### src/rtl/jk_updown_counter_pkg.sv
// rtl/jk_updown_counter_pkg.sv - shared constants for the JK up/down counter
// Purpose: direction constants and the {J,K} action encodings shared by the
//          counter top level and its JK flip-flop cells.
// Ports:   none (package).
package jk_updown_counter_pkg;

    localparam logic DIR_UP = 1'b1;
    localparam logic DIR_DN = 1'b0;

    // Encoded as {J,K} so bit 1 drives J and bit 0 drives K directly.
    typedef enum logic [1:0] {
        JK_HOLD = 2'b00,
        JK_CLR  = 2'b01,
        JK_SET  = 2'b10,
        JK_TOG  = 2'b11
    } jk_action_e;

endpackage

### src/rtl/jk_updown_counter_if.sv
// rtl/jk_updown_counter_if.sv - control/status bundle of the JK up/down counter
// Purpose: groups the counter controls and status outputs.
// Ports:   master drives en, up_dn, load, load_val and observes count, tc,
//          wrap, load_err; slave (the counter) is the mirror image.
interface jk_updown_counter_if #(
    parameter int WIDTH = 4
);
    logic             en;
    logic             up_dn;
    logic             load;
    logic [WIDTH-1:0] load_val;
    logic [WIDTH-1:0] count;
    logic             tc;
    logic             wrap;
    logic             load_err;

    modport master (
        output en, up_dn, load, load_val,
        input  count, tc, wrap, load_err
    );

    modport slave (
        input  en, up_dn, load, load_val,
        output count, tc, wrap, load_err
    );
endinterface

### src/rtl/jk_ff_sync.sv
// rtl/jk_ff_sync.sv - JK flip-flop with synchronous active-high reset
// Purpose: one storage cell of the counter.
// Ports:   clk (clock), rst (sync reset to 0), J, K (cell drive), Q (state).
module jk_ff_sync
    import jk_updown_counter_pkg::*;
(
    input  logic clk,
    input  logic rst,
    input  logic J,
    input  logic K,
    output logic Q
);

    always_ff @(posedge clk) begin
        if (rst) begin
            Q <= 1'b0;
        end else begin
            case (jk_action_e'({J, K}))
                JK_SET:  Q <= 1'b1;
                JK_CLR:  Q <= 1'b0;
                JK_TOG:  Q <= ~Q;
                default: Q <= Q;
            endcase
        end
    end

endmodule

### src/rtl/jk_updown_counter.sv
// rtl/jk_updown_counter.sv - modulo-MODULUS up/down counter built from JK cells
// Purpose: synchronous up/down counter with clamped parallel load; each count
//          bit lives in a jk_ff_sync cell whose J/K drive is derived here.
// Ports:   clk (clock), rst (sync active-high reset),
//          bus (slave): en, up_dn, load, load_val in; count, tc (combinational
//          terminal count), wrap and load_err (registered 1-cycle pulses) out.
module jk_updown_counter
    import jk_updown_counter_pkg::*;
#(
    parameter int WIDTH   = 4,
    parameter int MODULUS = 10
) (
    input  logic                clk,
    input  logic                rst,
    jk_updown_counter_if.slave  bus
);

    localparam logic [WIDTH-1:0] MAX_VAL = WIDTH'(MODULUS - 1);
    // One extra bit so MODULUS == 2**WIDTH is still representable.
    localparam logic [WIDTH:0]   MOD_EXT = (WIDTH + 1)'(MODULUS);

    logic [WIDTH-1:0] count;
    logic [WIDTH-1:0] next_cnt;
    logic [WIDTH-1:0] load_v;
    logic             clamp;
    logic             wrap_d;
    logic             wrap_q;
    logic             load_err_q;

    // Load value, clamped to the top of the range when out of range.
    always_comb begin
        load_v = bus.load_val;
        clamp  = 1'b0;
        if ({1'b0, bus.load_val} >= MOD_EXT) begin
            load_v = MAX_VAL;
            clamp  = 1'b1;
        end
    end

    // Counting next value; a count above MAX_VAL only arises from an illegal
    // parameter choice and is forced back to 0 in either direction.
    always_comb begin
        next_cnt = count;
        wrap_d   = 1'b0;
        if (bus.up_dn == DIR_UP) begin
            if (count == MAX_VAL) begin
                next_cnt = '0;
                wrap_d   = 1'b1;
            end else if (count < MAX_VAL) begin
                next_cnt = count + 1'b1;
            end else begin
                next_cnt = '0;
            end
        end else begin
            if (count == '0) begin
                next_cnt = MAX_VAL;
                wrap_d   = 1'b1;
            end else if (count > MAX_VAL) begin
                next_cnt = '0;
            end else begin
                next_cnt = count - 1'b1;
            end
        end
    end

    for (genvar i = 0; i < WIDTH; i++) begin : g_bit
        jk_action_e act;

        // Load forces each bit (set/clear); counting toggles only changing bits.
        always_comb begin
            act = JK_HOLD;
            if (bus.load) begin
                act = load_v[i] ? JK_SET : JK_CLR;
            end else if (bus.en && (next_cnt[i] != count[i])) begin
                act = JK_TOG;
            end
        end

        jk_ff_sync u_cell (
            .clk (clk),
            .rst (rst),
            .J   (act[1]),
            .K   (act[0]),
            .Q   (count[i])
        );
    end

    always_ff @(posedge clk) begin
        if (rst) begin
            wrap_q     <= 1'b0;
            load_err_q <= 1'b0;
        end else begin
            wrap_q     <= !bus.load && bus.en && wrap_d;
            load_err_q <= bus.load && clamp;
        end
    end

    assign bus.count    = count;
    assign bus.tc       = (bus.up_dn == DIR_UP) ? (count == MAX_VAL) : (count == '0);
    assign bus.wrap     = wrap_q;
    assign bus.load_err = load_err_q;

endmodule

### src/flat_wrapper.sv
// flat-port wrapper written by rule: the top's interface ports become plain ports
module jk_updown_counter_flat import jk_updown_counter_pkg::*;
#(
    parameter int WIDTH   = 4,
    parameter int MODULUS = 10
)
  (clk, rst, bus_en, bus_up_dn, bus_load, bus_load_val, bus_count, bus_tc, bus_wrap, bus_load_err);
  jk_updown_counter_if #(.WIDTH(WIDTH)) bus_i ();
  input  logic clk;
  input  logic rst;
  input wire logic [$bits(bus_i.en)-1:0] bus_en;
  input wire logic [$bits(bus_i.up_dn)-1:0] bus_up_dn;
  input wire logic [$bits(bus_i.load)-1:0] bus_load;
  input wire logic [$bits(bus_i.load_val)-1:0] bus_load_val;
  output wire logic [$bits(bus_i.count)-1:0] bus_count;
  output wire logic [$bits(bus_i.tc)-1:0] bus_tc;
  output wire logic [$bits(bus_i.wrap)-1:0] bus_wrap;
  output wire logic [$bits(bus_i.load_err)-1:0] bus_load_err;
  assign bus_i.en = bus_en;
  assign bus_i.up_dn = bus_up_dn;
  assign bus_i.load = bus_load;
  assign bus_i.load_val = bus_load_val;
  assign bus_count = bus_i.count;
  assign bus_tc = bus_i.tc;
  assign bus_wrap = bus_i.wrap;
  assign bus_load_err = bus_i.load_err;
  jk_updown_counter #(.WIDTH(WIDTH), .MODULUS(MODULUS)) u_core (.clk(clk), .rst(rst), .bus(bus_i));
endmodule
### config.mk
export PLATFORM = asap7
export DESIGN_NAME = jk_updown_counter_flat
export DESIGN_NICKNAME = d
export VERILOG_FILES = /design/src/rtl/jk_updown_counter_pkg.sv /design/src/rtl/jk_updown_counter_if.sv /design/src/rtl/jk_ff_sync.sv /design/src/rtl/jk_updown_counter.sv /design/src/flat_wrapper.sv
export SDC_FILE = /design/constraint.sdc
export NUM_CORES = 1
export LEC_CHECK = 0
export ABC_CLOCK_PERIOD_IN_PS = 260
export BUFFER_PORTS_ARGS = -buffer_cell BUFx4_ASAP7_75t_R
export CAP_MARGIN = 20
export CORE_MARGIN = 1.2
export CORE_UTILIZATION = 45
export CORNER = BC
export DETAILED_ROUTE_END_ITERATION = 7
export MAX_ROUTING_LAYER = M5
export PLACE_DENSITY = 0.81
export SLEW_MARGIN = 5
export SYNTH_ARGS = -nofsm -noshare
export SYNTH_HDL_FRONTEND = slang
export SYNTH_SLANG_ARGS = --single-unit
### constraint.sdc
# times in ps, capacitances in fF
create_clock -name clk -period 260 [get_ports clk]
set_clock_uncertainty 5 [all_clocks]
set_input_delay 26 -clock clk [delete_from_list [all_inputs] [get_ports clk]]
set_output_delay 26 -clock clk [all_outputs]
set_load 1 [all_outputs]
==> run summary, run 1 <==
The flow ran to the end, and the final reports show no timing, DRC or antenna violations. The run gives 610 as the via count. Summed over all cells, the static leakage comes to 5.63 nW.

The critical path is of the register to output port type. The number of global-route vias before repair was 554; the worst-skew pair later-pin latency was 27 ps. The relative contribution of combinational cells to total power is 0.323. Total track usage: 0.0581. The logs give 10 for the violation count after the first detailed-routing iteration and 0.0307 mW for the switching component of the power.

The cell sitting at the root of the clock tree is a BUFx2_ASAP7_75t_R. TritonCTS built the clock tree. The average instance in the mapped netlist occupies 0.109 sq um. The worst max-slew margin expressed relative to the limit is 0.782, and the wire length of the first global-routing pass is 229 um. The wire-length estimate of the detail-placed layout is 107 um. In this run the remaining antenna-violating nets after routing total 0. Part of the cycle the worst path needs: 0.786.

The die covers 41.0 sq um. After clock tree synthesis, the clock-pin slew on the worst setup and hold paths is 10 ps. The logs give 1 for the number of levels in the clock H-tree and 0 for the total setup buffers inserted after CTS. Standard cell core area: 14.9 sq um.

Across the VDD grid, the largest voltage drop is 0.00258 V. The floorplan step set the die height to 6.40 um. The clock buffer count from CTS was 3; the x dimension of the die was 6.40 um. At the pin with the least slew margin, the transition time is 69.7 ps.

The floorplan has 14 rows. The largest net degree at the start of global routing was 11; the fmax was 4.89 GHz. In this run, post-CTS repair resized a total of 0 instances. The net count of the finished layout is 88. The total global routing overflow came out at 0. STA classifies the critical path endpoint as an output port. The post-synthesis sequential area ratio was 0.242. The run gives 0.521 as the routability congestion estimate from global placement.

The run gives 0.484 as the initial core utilization. The fraction of layout instances using a drive strength above 1 is 0.455. Setup repair after global routing left no endpoint under its margin.

The logs give 0 for the number of hold-slack violations in the final timing report and 0 for the final count of negative-setup-slack endpoints. The layer with the highest usage after global routing is M2. Dividing the detail-routed wire length by the instance count gives 1.27 um. The worst setup path is launched from a register. After technology mapping, the gate count stands at 66. For this run, design rule violations remaining after detail routing come to 0. The logs give 229 ps for the required time of the critical path and 0 for the number of diodes added for antenna fixing. The logs give 0.0183 for the M4 track demand over resource in global routing and 0 for the number of buffers inserted for hold repair after clock tree synthesis. The run gives 7.22 sq um as the area of the mapped netlist. The completed layout was analyzed and its total power is 0.105 mW. M2 global-route usage: 0.0899. The number of flip-flops and latches in the synthesized netlist works out to 6. Max-cap violations in this run came to 0.

The clock period minus worst slack is 204 ps, and the top-level port count is 16. Along the worst path, the maximum fanout reaches 9. The run gives 3 as the iteration count of the initial detailed-routing pass.

The routing usage on M3 came out at 0.0764. In this run the deepest clock path goes through 2 buffers. STA puts the critical path data arrival time at 173 ps.

The logs give 0 ps for the setup TNS and 75 for the number of nets in the synthesized netlist. The logs give 1 for the number of synthesis warnings and 133 um for the overall routed net length. The run gives 0.408 as the sequential power share. The logs give 0 for the number of slew-limit violations in the final report and 0.0738 mW for the internal power. Counting distinct cell types in the post-synthesis netlist gives 24. The power share of the clock group came out at 0.269. CTS saw 6 sinks. Port buffering added 15 buffers.

The switching fraction of total power is 0.294, and the average via count per standard cell is 5.81. Power spread over the standard cell area amounts to 11500 nW/um^2. The layout overhead on the synthesized area is 25.9%. The tightest min-delay check is of the input pin to register type.
## Yosys cell counts
| cell | instances | area, sq um |
|---|---|---|
| AND2x2_ASAP7_75t_R | 4 | 0.350 |
| AND3x1_ASAP7_75t_R | 4 | 0.350 |
| AND3x2_ASAP7_75t_R | 1 | 0.102 |
| AND4x1_ASAP7_75t_R | 4 | 0.408 |
| AND5x1_ASAP7_75t_R | 1 | 0.117 |
| AO21x1_ASAP7_75t_R | 4 | 0.350 |
| AO21x2_ASAP7_75t_R | 1 | 0.102 |
| AO221x1_ASAP7_75t_R | 2 | 0.292 |
| AO22x1_ASAP7_75t_R | 1 | 0.131 |
| AO32x1_ASAP7_75t_R | 1 | 0.117 |
| BUFx2_ASAP7_75t_R | 4 | 0.292 |
| BUFx4f_ASAP7_75t_R | 1 | 0.117 |
| BUFx6f_ASAP7_75t_R | 2 | 0.292 |
| DFFHQNx1_ASAP7_75t_R | 6 | 1.75 |
| INVx1_ASAP7_75t_R | 8 | 0.350 |
| INVx3_ASAP7_75t_R | 3 | 0.219 |
| INVx6_ASAP7_75t_R | 1 | 0.117 |
| NAND2x1_ASAP7_75t_R | 2 | 0.175 |
| NOR2x1_ASAP7_75t_R | 1 | 0.0875 |
| OA211x2_ASAP7_75t_R | 4 | 0.467 |
| OA21x2_ASAP7_75t_R | 2 | 0.204 |
| OR2x2_ASAP7_75t_R | 1 | 0.0875 |
| OR3x1_ASAP7_75t_R | 5 | 0.437 |
| OR4x1_ASAP7_75t_R | 3 | 0.306 |
## area by class of cell
type	instances	area, sq um
inverters	12	0.685
repair buffers	15	1.53
multi-input cells	41	4.08
fillers	82	5.82
flip-flops and latches	6	1.75
well taps	28	0.816
clock buffers	3	0.219
## placed cells by master (no fill, tap or decap)
cell type             Yosys  routed
BUFx4_ASAP7_75t_R         0      15
INVx1_ASAP7_75t_R         8       8
DFFHQNx1_ASAP7_75t_R      6       6
OR3x1_ASAP7_75t_R         5       5
AND2x2_ASAP7_75t_R        4       4
AND3x1_ASAP7_75t_R        4       4
AO21x1_ASAP7_75t_R        4       4
OA211x2_ASAP7_75t_R       4       4
AND4x1_ASAP7_75t_R        4       4
INVx3_ASAP7_75t_R         3       3
OR4x1_ASAP7_75t_R         3       3
BUFx2_ASAP7_75t_R         4       3
AO221x1_ASAP7_75t_R       2       2
NAND2x1_ASAP7_75t_R       2       2
OA21x2_ASAP7_75t_R        2       2
INVx6_ASAP7_75t_R         1       1
AND3x2_ASAP7_75t_R        1       1
NOR2x1_ASAP7_75t_R        1       1
AO32x1_ASAP7_75t_R        1       1
AO22x1_ASAP7_75t_R        1       1
AND5x1_ASAP7_75t_R        1       1
AO21x2_ASAP7_75t_R        1       1
OR2x2_ASAP7_75t_R         1       1
## per-layer routing
layer	part of all wire	wire length [um]
M2	0.39	52
M3	0.44	59
M4	0.068	9
M5	0.090	12
M6	0	0
M7	0	0
## kinds of logic after synthesis
family / synth area share
flip-flops: 0.242
AND/OR/NAND/NOR: 0.335
AO/OA/AOI/OAI: 0.230
buffers and inverters: 0.192
## power by group through the flow
stage / combinational [mW] / clock [mW] / sequential, mW
5_1_grt: 0.0353 / 0.0307 / 0.0429
3_3_place_gp: 0.0338 / 0 / 0.0435
3_5_place_dp: 0.0336 / 0 / 0.0435
2_1_floorplan: 0.0282 / 0 / 0.0406
4_1_cts: 0.0338 / 0.0286 / 0.0426
6_report: 0.0337 / 0.0281 / 0.0427
## stage by stage
| stage | util | instance area, sq um | hold WS [ps] | worst slack, ps | cells |
|---|---|---|---|---|---|
| after detailed placement | 0.595 | 8.86 | 41.7 | 86.2 | 102 |
| after floorplan | - | 7.22 | 20.5 | 107 | 66 |
| after global placement | 0.595 | 8.86 | 41.7 | 87.4 | 102 |
| after global routing | 0.610 | 9.08 | 12.5 | 49.5 | 105 |
| final | 0.610 | 9.08 | 13.3 | 55.7 | 105 |
| after CTS | 0.610 | 9.08 | 12.9 | 55.9 | 105 |
## worst max-delay path, cell delays in order (launching register included)
cell and delay [ps]:
DFFHQNx1_ASAP7_75t_R 62, INVx6_ASAP7_75t_R 13, AND3x1_ASAP7_75t_R 19, AO21x1_ASAP7_75t_R 12
AND3x2_ASAP7_75t_R 21, BUFx4_ASAP7_75t_R 18
## worst paths after layout
kind | startpoint | to | slack, ps | depth (start not counted)
max reg2reg | u_core.g_bit[0].u_cell.Q | u_core.g_bit[1].u_cell.Q | 94 | 5
min | bus_load_val[3] | u_core.bus.load_err | 13 | 2
max | u_core.g_bit[0].u_cell.Q | bus_tc | 56 | 5
min reg2reg | u_core.g_bit[2].u_cell.Q | u_core.bus.wrap | 60 | 2
## flip-flops by register name (all words and copies together) (netlist names)
name                   cells
u_core.bus.load_err        1
u_core.g_bit.u_cell.Q      4
u_core.bus.wrap            1
No activity file was read; power rests on OpenSTA's default activity.
==> run 2, diff against run 1 <==
Settings changed: ABC_AREA set to 1, ABC_CLOCK_PERIOD_IN_PS 260 to 180, PLACE_DENSITY 0.81 to 0.82.
Clock period 260 ps to 180 ps, I/O delays scaled along.
==> run 2 against run 1 <==
Via count rose by 10%. Routed wire length rose by 17%. Sequential share of layout area fell by 3.0 points. Critical path depth did not move. Hold slack got worse by 6.2 ps. Clock power rose by 43%. First-iteration DRC count fell by 20%. Global-route usage rose by 0.42 points. Sequential power rose by 40%. Area after synthesis rose by 18%. Final area rose by 21%. Synthesized cell count rose by 20%.
==> run summary, run 2 <==
For this block, the routed nets add up to 155 um of wire. In the post-synthesis netlist, the cell with the most instances is NAND2x1_ASAP7_75t_R. The predominant post-synthesis flop cell is DFFHQNx1_ASAP7_75t_R. The min-delay analysis places its worst path in the category input pin to register. The number of instances in the synthesized netlist came out at 79. The number of global-route vias before repair is 662, and the post-route core utilization is 0.635.

The number of I/O port buffers is 15. The wire length of the first global-routing pass is 267 um. After detailed routing, the number of vias per cell comes to 5.38. Post-synthesis sequential area ratio: 0.205. The number of nets in the synthesized netlist is 88, and the row count is 15. Clock tree synthesis inserted a total of 3 buffers.

Along the worst hold path, the cell count comes to 2. At the pin with the least slew margin, the transition time is 40.8 ps. The multi-input combinational cells in the finished layout cover a total of 5.37 sq um.

The leakage power came out at 6.64 nW. The logs give 0 ps for the setup TNS and 1 for the number of synthesis warnings. Clock-pin slew was measured on the worst setup and hold paths at 9 ps. The flow ran to the end, and the final reports show no timing, DRC or antenna violations. The share of synthesized flip-flops with an asynchronous set or reset was 0; the portion of synthesized cell area occupied by the leading cell type was 0.205.

The final count of negative-setup-slack endpoints was 0. Dominant combinational cell family by area after synthesis: simple AND/OR/NAND/NOR gates. The area growth from synthesis to layout is 28.3%. Along the worst path, the maximum fanout reaches 4. The top cell types in the final layout, fill and taps aside, are 15 x BUFx4_ASAP7_75t_R, 10 x NAND2x1_ASAP7_75t_R, 9 x INVx1_ASAP7_75t_R, 9 x NOR2x1_ASAP7_75t_R. The post-synthesis share of cell area spent on xor and xnor gates is 0, and the number of nets in the layout is 106. The total track usage is 0.0623. The area share of and/or/nand/nor cells after synthesis was 0.365.

The fraction of layout instances using a drive strength above 1 is 0.421, and the initial core utilization is 0.495. The iteration count of the initial detailed-routing pass came out at 2. The worst setup path is captured at an output port. The count of nets left with antenna violations once routing finished came out at 0. The cell chosen for the clock root is BUFx2_ASAP7_75t_R. The worst setup path is of the register to output port kind.

TritonCTS built the clock tree. The number of diodes added for antenna fixing came out at 0. The number of buffers inserted for hold repair after clock tree synthesis is 0.

The run gives 22 as the distinct cell type count after synthesis. After synthesis, the most frequently instantiated cells are 10 x NAND2x1_ASAP7_75t_R, 9 x INVx1_ASAP7_75t_R, 9 x NOR2x1_ASAP7_75t_R. The run gives 0 as the number of slew-limit violations in the final report. The post-route DRC violation count was 0. In this run the most critical hold path is launched from bus_load.

The register with the most flip-flops in the layout has 4 of them. Most frequent standard cell in the layout excluding fill and tap cells: BUFx4_ASAP7_75t_R. The cell type contributing the most total cell area after synthesis is DFFHQNx1_ASAP7_75t_R. The tools report the worst reg2reg path startpoint as u_core.g_bit[1].u_cell.Q. The path with the worst hold slack has its endpoint at u_core.bus.load_err. The fmax was 5.80 GHz; the violation count after the first detailed-routing iteration was 8. Summing every instance area after synthesis gives 8.54 sq um. Summing over every cut layer, the via total after detailed routing is 673. The worst setup path is launched from a register.

The tools report the final instance area as 11.0 sq um. The most flop-heavy register was u_core.g_bit.u_cell.Q. The area share of fa/ha/maj cells after synthesis works out to 0. The largest net degree at the start of global routing is 8, and the top-level port count is 16.

The maximum ir drop on the vdd rail was 0.00535 V. Dividing the detail-routed wire length by the instance count gives 1.24 um. The smallest clock period supported by the final layout is computed as 172 ps. The number of levels in the clock H-tree was 1.

The part of the cycle the worst path needs is 0.958. The run gives 6 as the CTS sink count. The count of filler cells inserted in the layout is 101. The clock reaches the later pin of the worst-skew pair after 27 ps.

Across all register-to-register paths, the minimum setup slack is 24 ps. Registers take 1.78 sq um. The cell area power density is 16100 nW/um^2, and the required time of the critical path is 157 ps. The die is 6.76 um tall. The area fraction in compound gates after synthesis came out at 0.263. Setup repair after global routing left no endpoint under its margin. The number of cell instances on the worst register-to-register path came out at 8. Number of flip-flops and latches in the synthesized netlist: 6.

Tightest hold margin: 7.03 ps. The logs give 0 for the number of hold-slack violations in the final timing report and 149 ps for the signal arrival time at the worst endpoint. Maximum root-to-sink buffer count: 2.

Once placement finished, the instance area stood at 10.5 sq um. The destination of the worst register-to-register timing path was u_core.g_bit[3].u_cell.Q. Detailed placement ended at an HPWL of 135 um. The core region is 17.3 sq um. The die covers 45.7 sq um.

The tools report the worst max-slew margin expressed relative to the limit as 0.872. After synthesis, the mean cell area works out to 0.108 sq um. The number of max-cap violations is 0, and the routability congestion estimate from global placement is 0.512. The floorplan step set the die width to 6.76 um. The total global routing overflow came out at 0. Ranked by total cell area, the synthesized netlist is headed by DFFHQNx1_ASAP7_75t_R 20%, NAND2x1_ASAP7_75t_R 10%, NOR2x1_ASAP7_75t_R 9.2%.
==> run 2: how the worst max path moves through the flow <==
stage | startpoint | end | depth (start not counted)
2_1_floorplan | u_core.g_bit[1].u_cell.Q | u_core.g_bit[3].u_cell.Q | 7
3_3_place_gp | u_core.g_bit[3].u_cell.Q | u_core.g_bit[3].u_cell.Q | 6
3_5_place_dp | u_core.g_bit[3].u_cell.Q | u_core.g_bit[3].u_cell.Q | 6
4_1_cts | u_core.g_bit[3].u_cell.Q | bus_tc | 5
5_1_grt | u_core.g_bit[1].u_cell.Q | bus_tc | 5
6_report | u_core.g_bit[0].u_cell.Q | bus_tc | 5
==> run 2: power breakdown <==
group	total (mW)	internal, mW	switching, mW
Sequential	0.0598	0.0551	0.00471
Combinational	0.0763	0.0364	0.0400
Clock	0.0402	0.0221	0.0181
Total	0.176	0.114	0.0628
==> run 2: cell type report <==
| type | instances | area share |
|---|---|---|
| well taps | 30 | 0.0798 |
| multi-input cells | 53 | 0.489 |
| inverters | 13 | 0.0638 |
| clock buffers | 3 | 0.0199 |
| repair buffers | 20 | 0.185 |
| flip-flops and latches | 6 | 0.162 |
==> run 2: repair_timing <==
action | 4_1_cts | 5_1_grt
setup endpoints to repair | 1 | 1
setup buffers | 1 | 1
pin swaps | 1 | 0
gates resized for setup | 1 | 2
==> run 2: logic make-up after synthesis <==
kind of cell | after synthesis
flip-flops | 6
AO/OA/AOI/OAI | 21
buffers and inverters | 20
AND/OR/NAND/NOR | 32
==> run 2: stage by stage <==
step                setup WS (ps)  instances  power, mW
finish                       7.59        125      0.176
global route                 1.87        125      0.184
CTS                          1.57        124      0.175
detailed placement           19.7        120      0.134
global placement             22.7        120      0.133
floorplan                    35.9         79      0.119
==> run 2: routing by layer <==
metal,GRT usage,routed length [um],vias to the layer above
M7,-,0,-
M6,-,0,0
M5,0.0128,6,0
M4,0.0346,20,8
M3,0.106,79,49
M2,0.0780,48,334
M1,-,-,282
==> run 2: worst max-delay path, cell delays in order, from the launching register on <==
cell and delay, ps:
DFFHQNx2_ASAP7_75t_R 50, INVx4_ASAP7_75t_R 10, NAND2x1_ASAP7_75t_R 12, NOR2x1_ASAP7_75t_R 11, OA21x2_ASAP7_75t_R 20, BUFx4_ASAP7_75t_R 19
==> run 3, diff against run 2 <==
Settings changed: ABC_AREA 1 to 0, PLACE_DENSITY 0.82 to 0.84.
==> run 3 against run 2 <==
Sequential power down 2%. Non-clock buffer count up 1. Combinational power down 21%. Register-to-register slack worse by 11 ps. Final area down 12%. Largest power group unchanged. Routed wire length up 1.9%. Final cell count down 11%. Core utilization up 1.6 points. First-iteration DRC count down 100%.
==> run summary, run 3 (synthesized netlist as in run 1, its figures left out) <==
Per-cell routed wire length: 1.42 um. Worst setup path category: register to output port. Entering global routing, the biggest net connects 11 pins.

Summing all multi-input logic gate instances after layout gives 4.08 sq um. The run gives 0.800 as the worst max-slew margin expressed relative to the limit. The clock passes through at most 2 buffers.

The worst hold path begins at bus_load_val[3]. For the sequential power share, the log shows 0.369. The most frequent standard cell in the layout excluding fill and tap cells was BUFx4_ASAP7_75t_R.

The tree built by TritonCTS fans out to 6 sinks. For this run, the slowest stage of the critical path takes 37 ps. The cell chosen for the clock root is BUFx2_ASAP7_75t_R. The fraction of layout instances using a drive strength above 1 came out at 0.506. For this run, design rule violations remaining after detail routing come to 0. The clock slew seen by the registers of the worst setup and hold paths works out to 9 ps.

The tools report the post-detailed-route count of antenna-violating nets as 0. Once placement finished, the instance area stood at 9.04 sq um. STA classifies the critical path endpoint as an output port.

For the number of slew-limit violations in the final report, the log shows 0. The number of global-route vias before repair is 625, and the row count is 14. Buffers inserted to repair hold after CTS numbered 0. The flow ran to the end, and the final reports show no timing, DRC or antenna violations. From synthesis to final layout, the design area changed by 34.3%.

Data on the critical path is required at its endpoint by 157 ps. Setup repair after global routing left no endpoint under its margin. The total track usage came out at 0.0662. The worst-skew pair later-pin latency was 27 ps; the clock period minus worst slack was 174 ps.

The core region is 14.9 sq um. The flip-flop count of the largest register after layout works out to 4. More flip-flops sit in one register than any other, and that register is u_core.g_bit.u_cell.Q. The cell area power density is 16400 nW/um^2.

The relative contribution of combinational cells to total power came out at 0.376. Switching fraction of total power: 0.296. The logs give 0.651 for the post-route core utilization and 9.70 sq um for the final instance area. At the pin with the least slew margin, the transition time is 64.0 ps. The classification of the worst-slack hold path was input pin to register.

Startpoint type of the worst setup path: a register. The tools report the iteration count of the initial detailed-routing pass as 1. In the layout the commonest cells are 14 x BUFx4_ASAP7_75t_R, 8 x INVx1_ASAP7_75t_R, 5 x OR3x1_ASAP7_75t_R, 5 x BUFx3_ASAP7_75t_R, 5 x DFFHQNx1_ASAP7_75t_R.

The leakage power is 6.27 nW. In this run the tool buffered the top-level ports with 15 buffer cells. Timing would allow up to 5.73 GHz. The routability congestion estimate from global placement is 0.549.

Tracing the worst setup path back leads to its startpoint at u_core.g_bit[0].u_cell.Q. The logs give 1 for the number of levels in the clock H-tree and 0.112 mW for the internal power. The die is 6.40 um wide. The detailed router finished its first iteration with 0 violations. Part of the cycle the worst path needs: 0.969. Pin placement for this block handled 16 I/O pins.

The run gives 0.00451 V as the maximum ir drop on the vdd rail. Traced cell by cell, the critical path runs through BUFx6f > INVx6 > AND3x1 > AO21x1 > AND3x2 > BUFx4f. The tools report the number of max-cap violations as 0. The logs give 268 um for the wire length of the first global-routing pass and 0.255 for the power share of the clock group. The via count was 685.

For the number of nets in the layout, the log shows 94. Setup violations remaining at the end of the flow were counted as 0. In this run the worst path has a maximum fanout of 5.

The count of filler cells inserted in the layout came out at 88. The area of the die was 41.0 sq um; the number of hold-slack violations in the final timing report was 0. Registers take 1.76 sq um. The tools report the number of diodes added for antenna fixing as 0. The estimated wirelength of the detail-placed design came out at 116 um. The worst register-to-register path begins at u_core.g_bit[0].u_cell.Q. The number of clock buffers added by TritonCTS is 3. Setup total negative slack on the finished layout was measured at 0 ps.

TritonCTS built the clock tree. Global routing finished with a remaining overflow of 0. Summed over all nets, the switching power comes to 0.0472 mW. The chip height was 6.40 um. The slowest stage of the critical path belongs to the cell DFFHQNx1_ASAP7_75t_R.

The average via count per standard cell was 6.17. Data on the critical path arrives at its endpoint at 151 ps. The tools report the overall routed net length as 158 um. Initial core utilization: 0.484.
[run 3: cell types whose count changed in the layout (fill, tap and decap cells not counted), moves of 3 or more]
cell / change
OR3x1_ASAP7_75t_R: +4
OA21x2_ASAP7_75t_R: -4
AOI21x1_ASAP7_75t_R: -5
NOR2x1_ASAP7_75t_R: -8
NAND2x1_ASAP7_75t_R: -8
OAI21x1_ASAP7_75t_R: -6
AND4x1_ASAP7_75t_R: +3
OA211x2_ASAP7_75t_R: +4
[run 3: per-layer routing]
| metal | vias up | wire length [um] | GRT usage |
|---|---|---|---|
| M7 | - | 0 | - |
| M2 | 346 | 54 | 0.103 |
| M5 | 0 | 6 | 0.0241 |
| M6 | 0 | 0 | - |
| M4 | 15 | 14 | 0.0183 |
| M1 | 266 | - | - |
| M3 | 58 | 82 | 0.101 |
[run 3: worst paths after layout]
check | end | slack [ps] | cells after the start
max | bus_tc | 6 | 6
min | u_core.bus.load_err | 6 | 2
max reg2reg | u_core.g_bit[2].u_cell.Q | 13 | 6
min reg2reg | u_core.bus.wrap | 64 | 2
[run 3: area by class of cell]
cell class / instances / share of cell area
inverter: 12 / 0.0707
multi-input combinational: 41 / 0.421
timing repair buffer: 21 / 0.220
tap: 28 / 0.0842
clock buffer: 3 / 0.0226
sequential: 6 / 0.182
[run 3: repair_timing]
action                                  in CTS  in global routing
gates resized for setup                      3                  1
endpoints found under the setup margin       1                  1
setup buffers                                3                  1
[run 3: power groups by stage]
stage                     logic (mW)  registers [mW]  clock network (mW)
after floorplan               0.0407          0.0587                   0
after global placement        0.0531          0.0603                   0
after detailed placement      0.0532          0.0603                   0
after CTS                     0.0584          0.0587              0.0405
after global routing          0.0623          0.0589              0.0435
final                         0.0599          0.0588              0.0407
[run 3: through the flow]
stage	hold WS [ps]	power, mW	std cells	setup slack (ps)
2_1_floorplan	12.5	0.0993	66	27.3
3_3_place_gp	34.2	0.113	104	17.2
3_5_place_dp	34.1	0.114	104	17.0
4_1_cts	5.86	0.158	110	1.52
5_1_grt	5.12	0.165	111	0.423
6_report	5.84	0.159	111	5.54
[run 3: critical path: cells and delay by family (launching register included)]
family                 cells  cell delay [ps]
AND/OR/NAND/NOR            2               39
flip-flops                 1               37
buffers and inverters      3               36
AO/OA/AOI/OAI              1               12
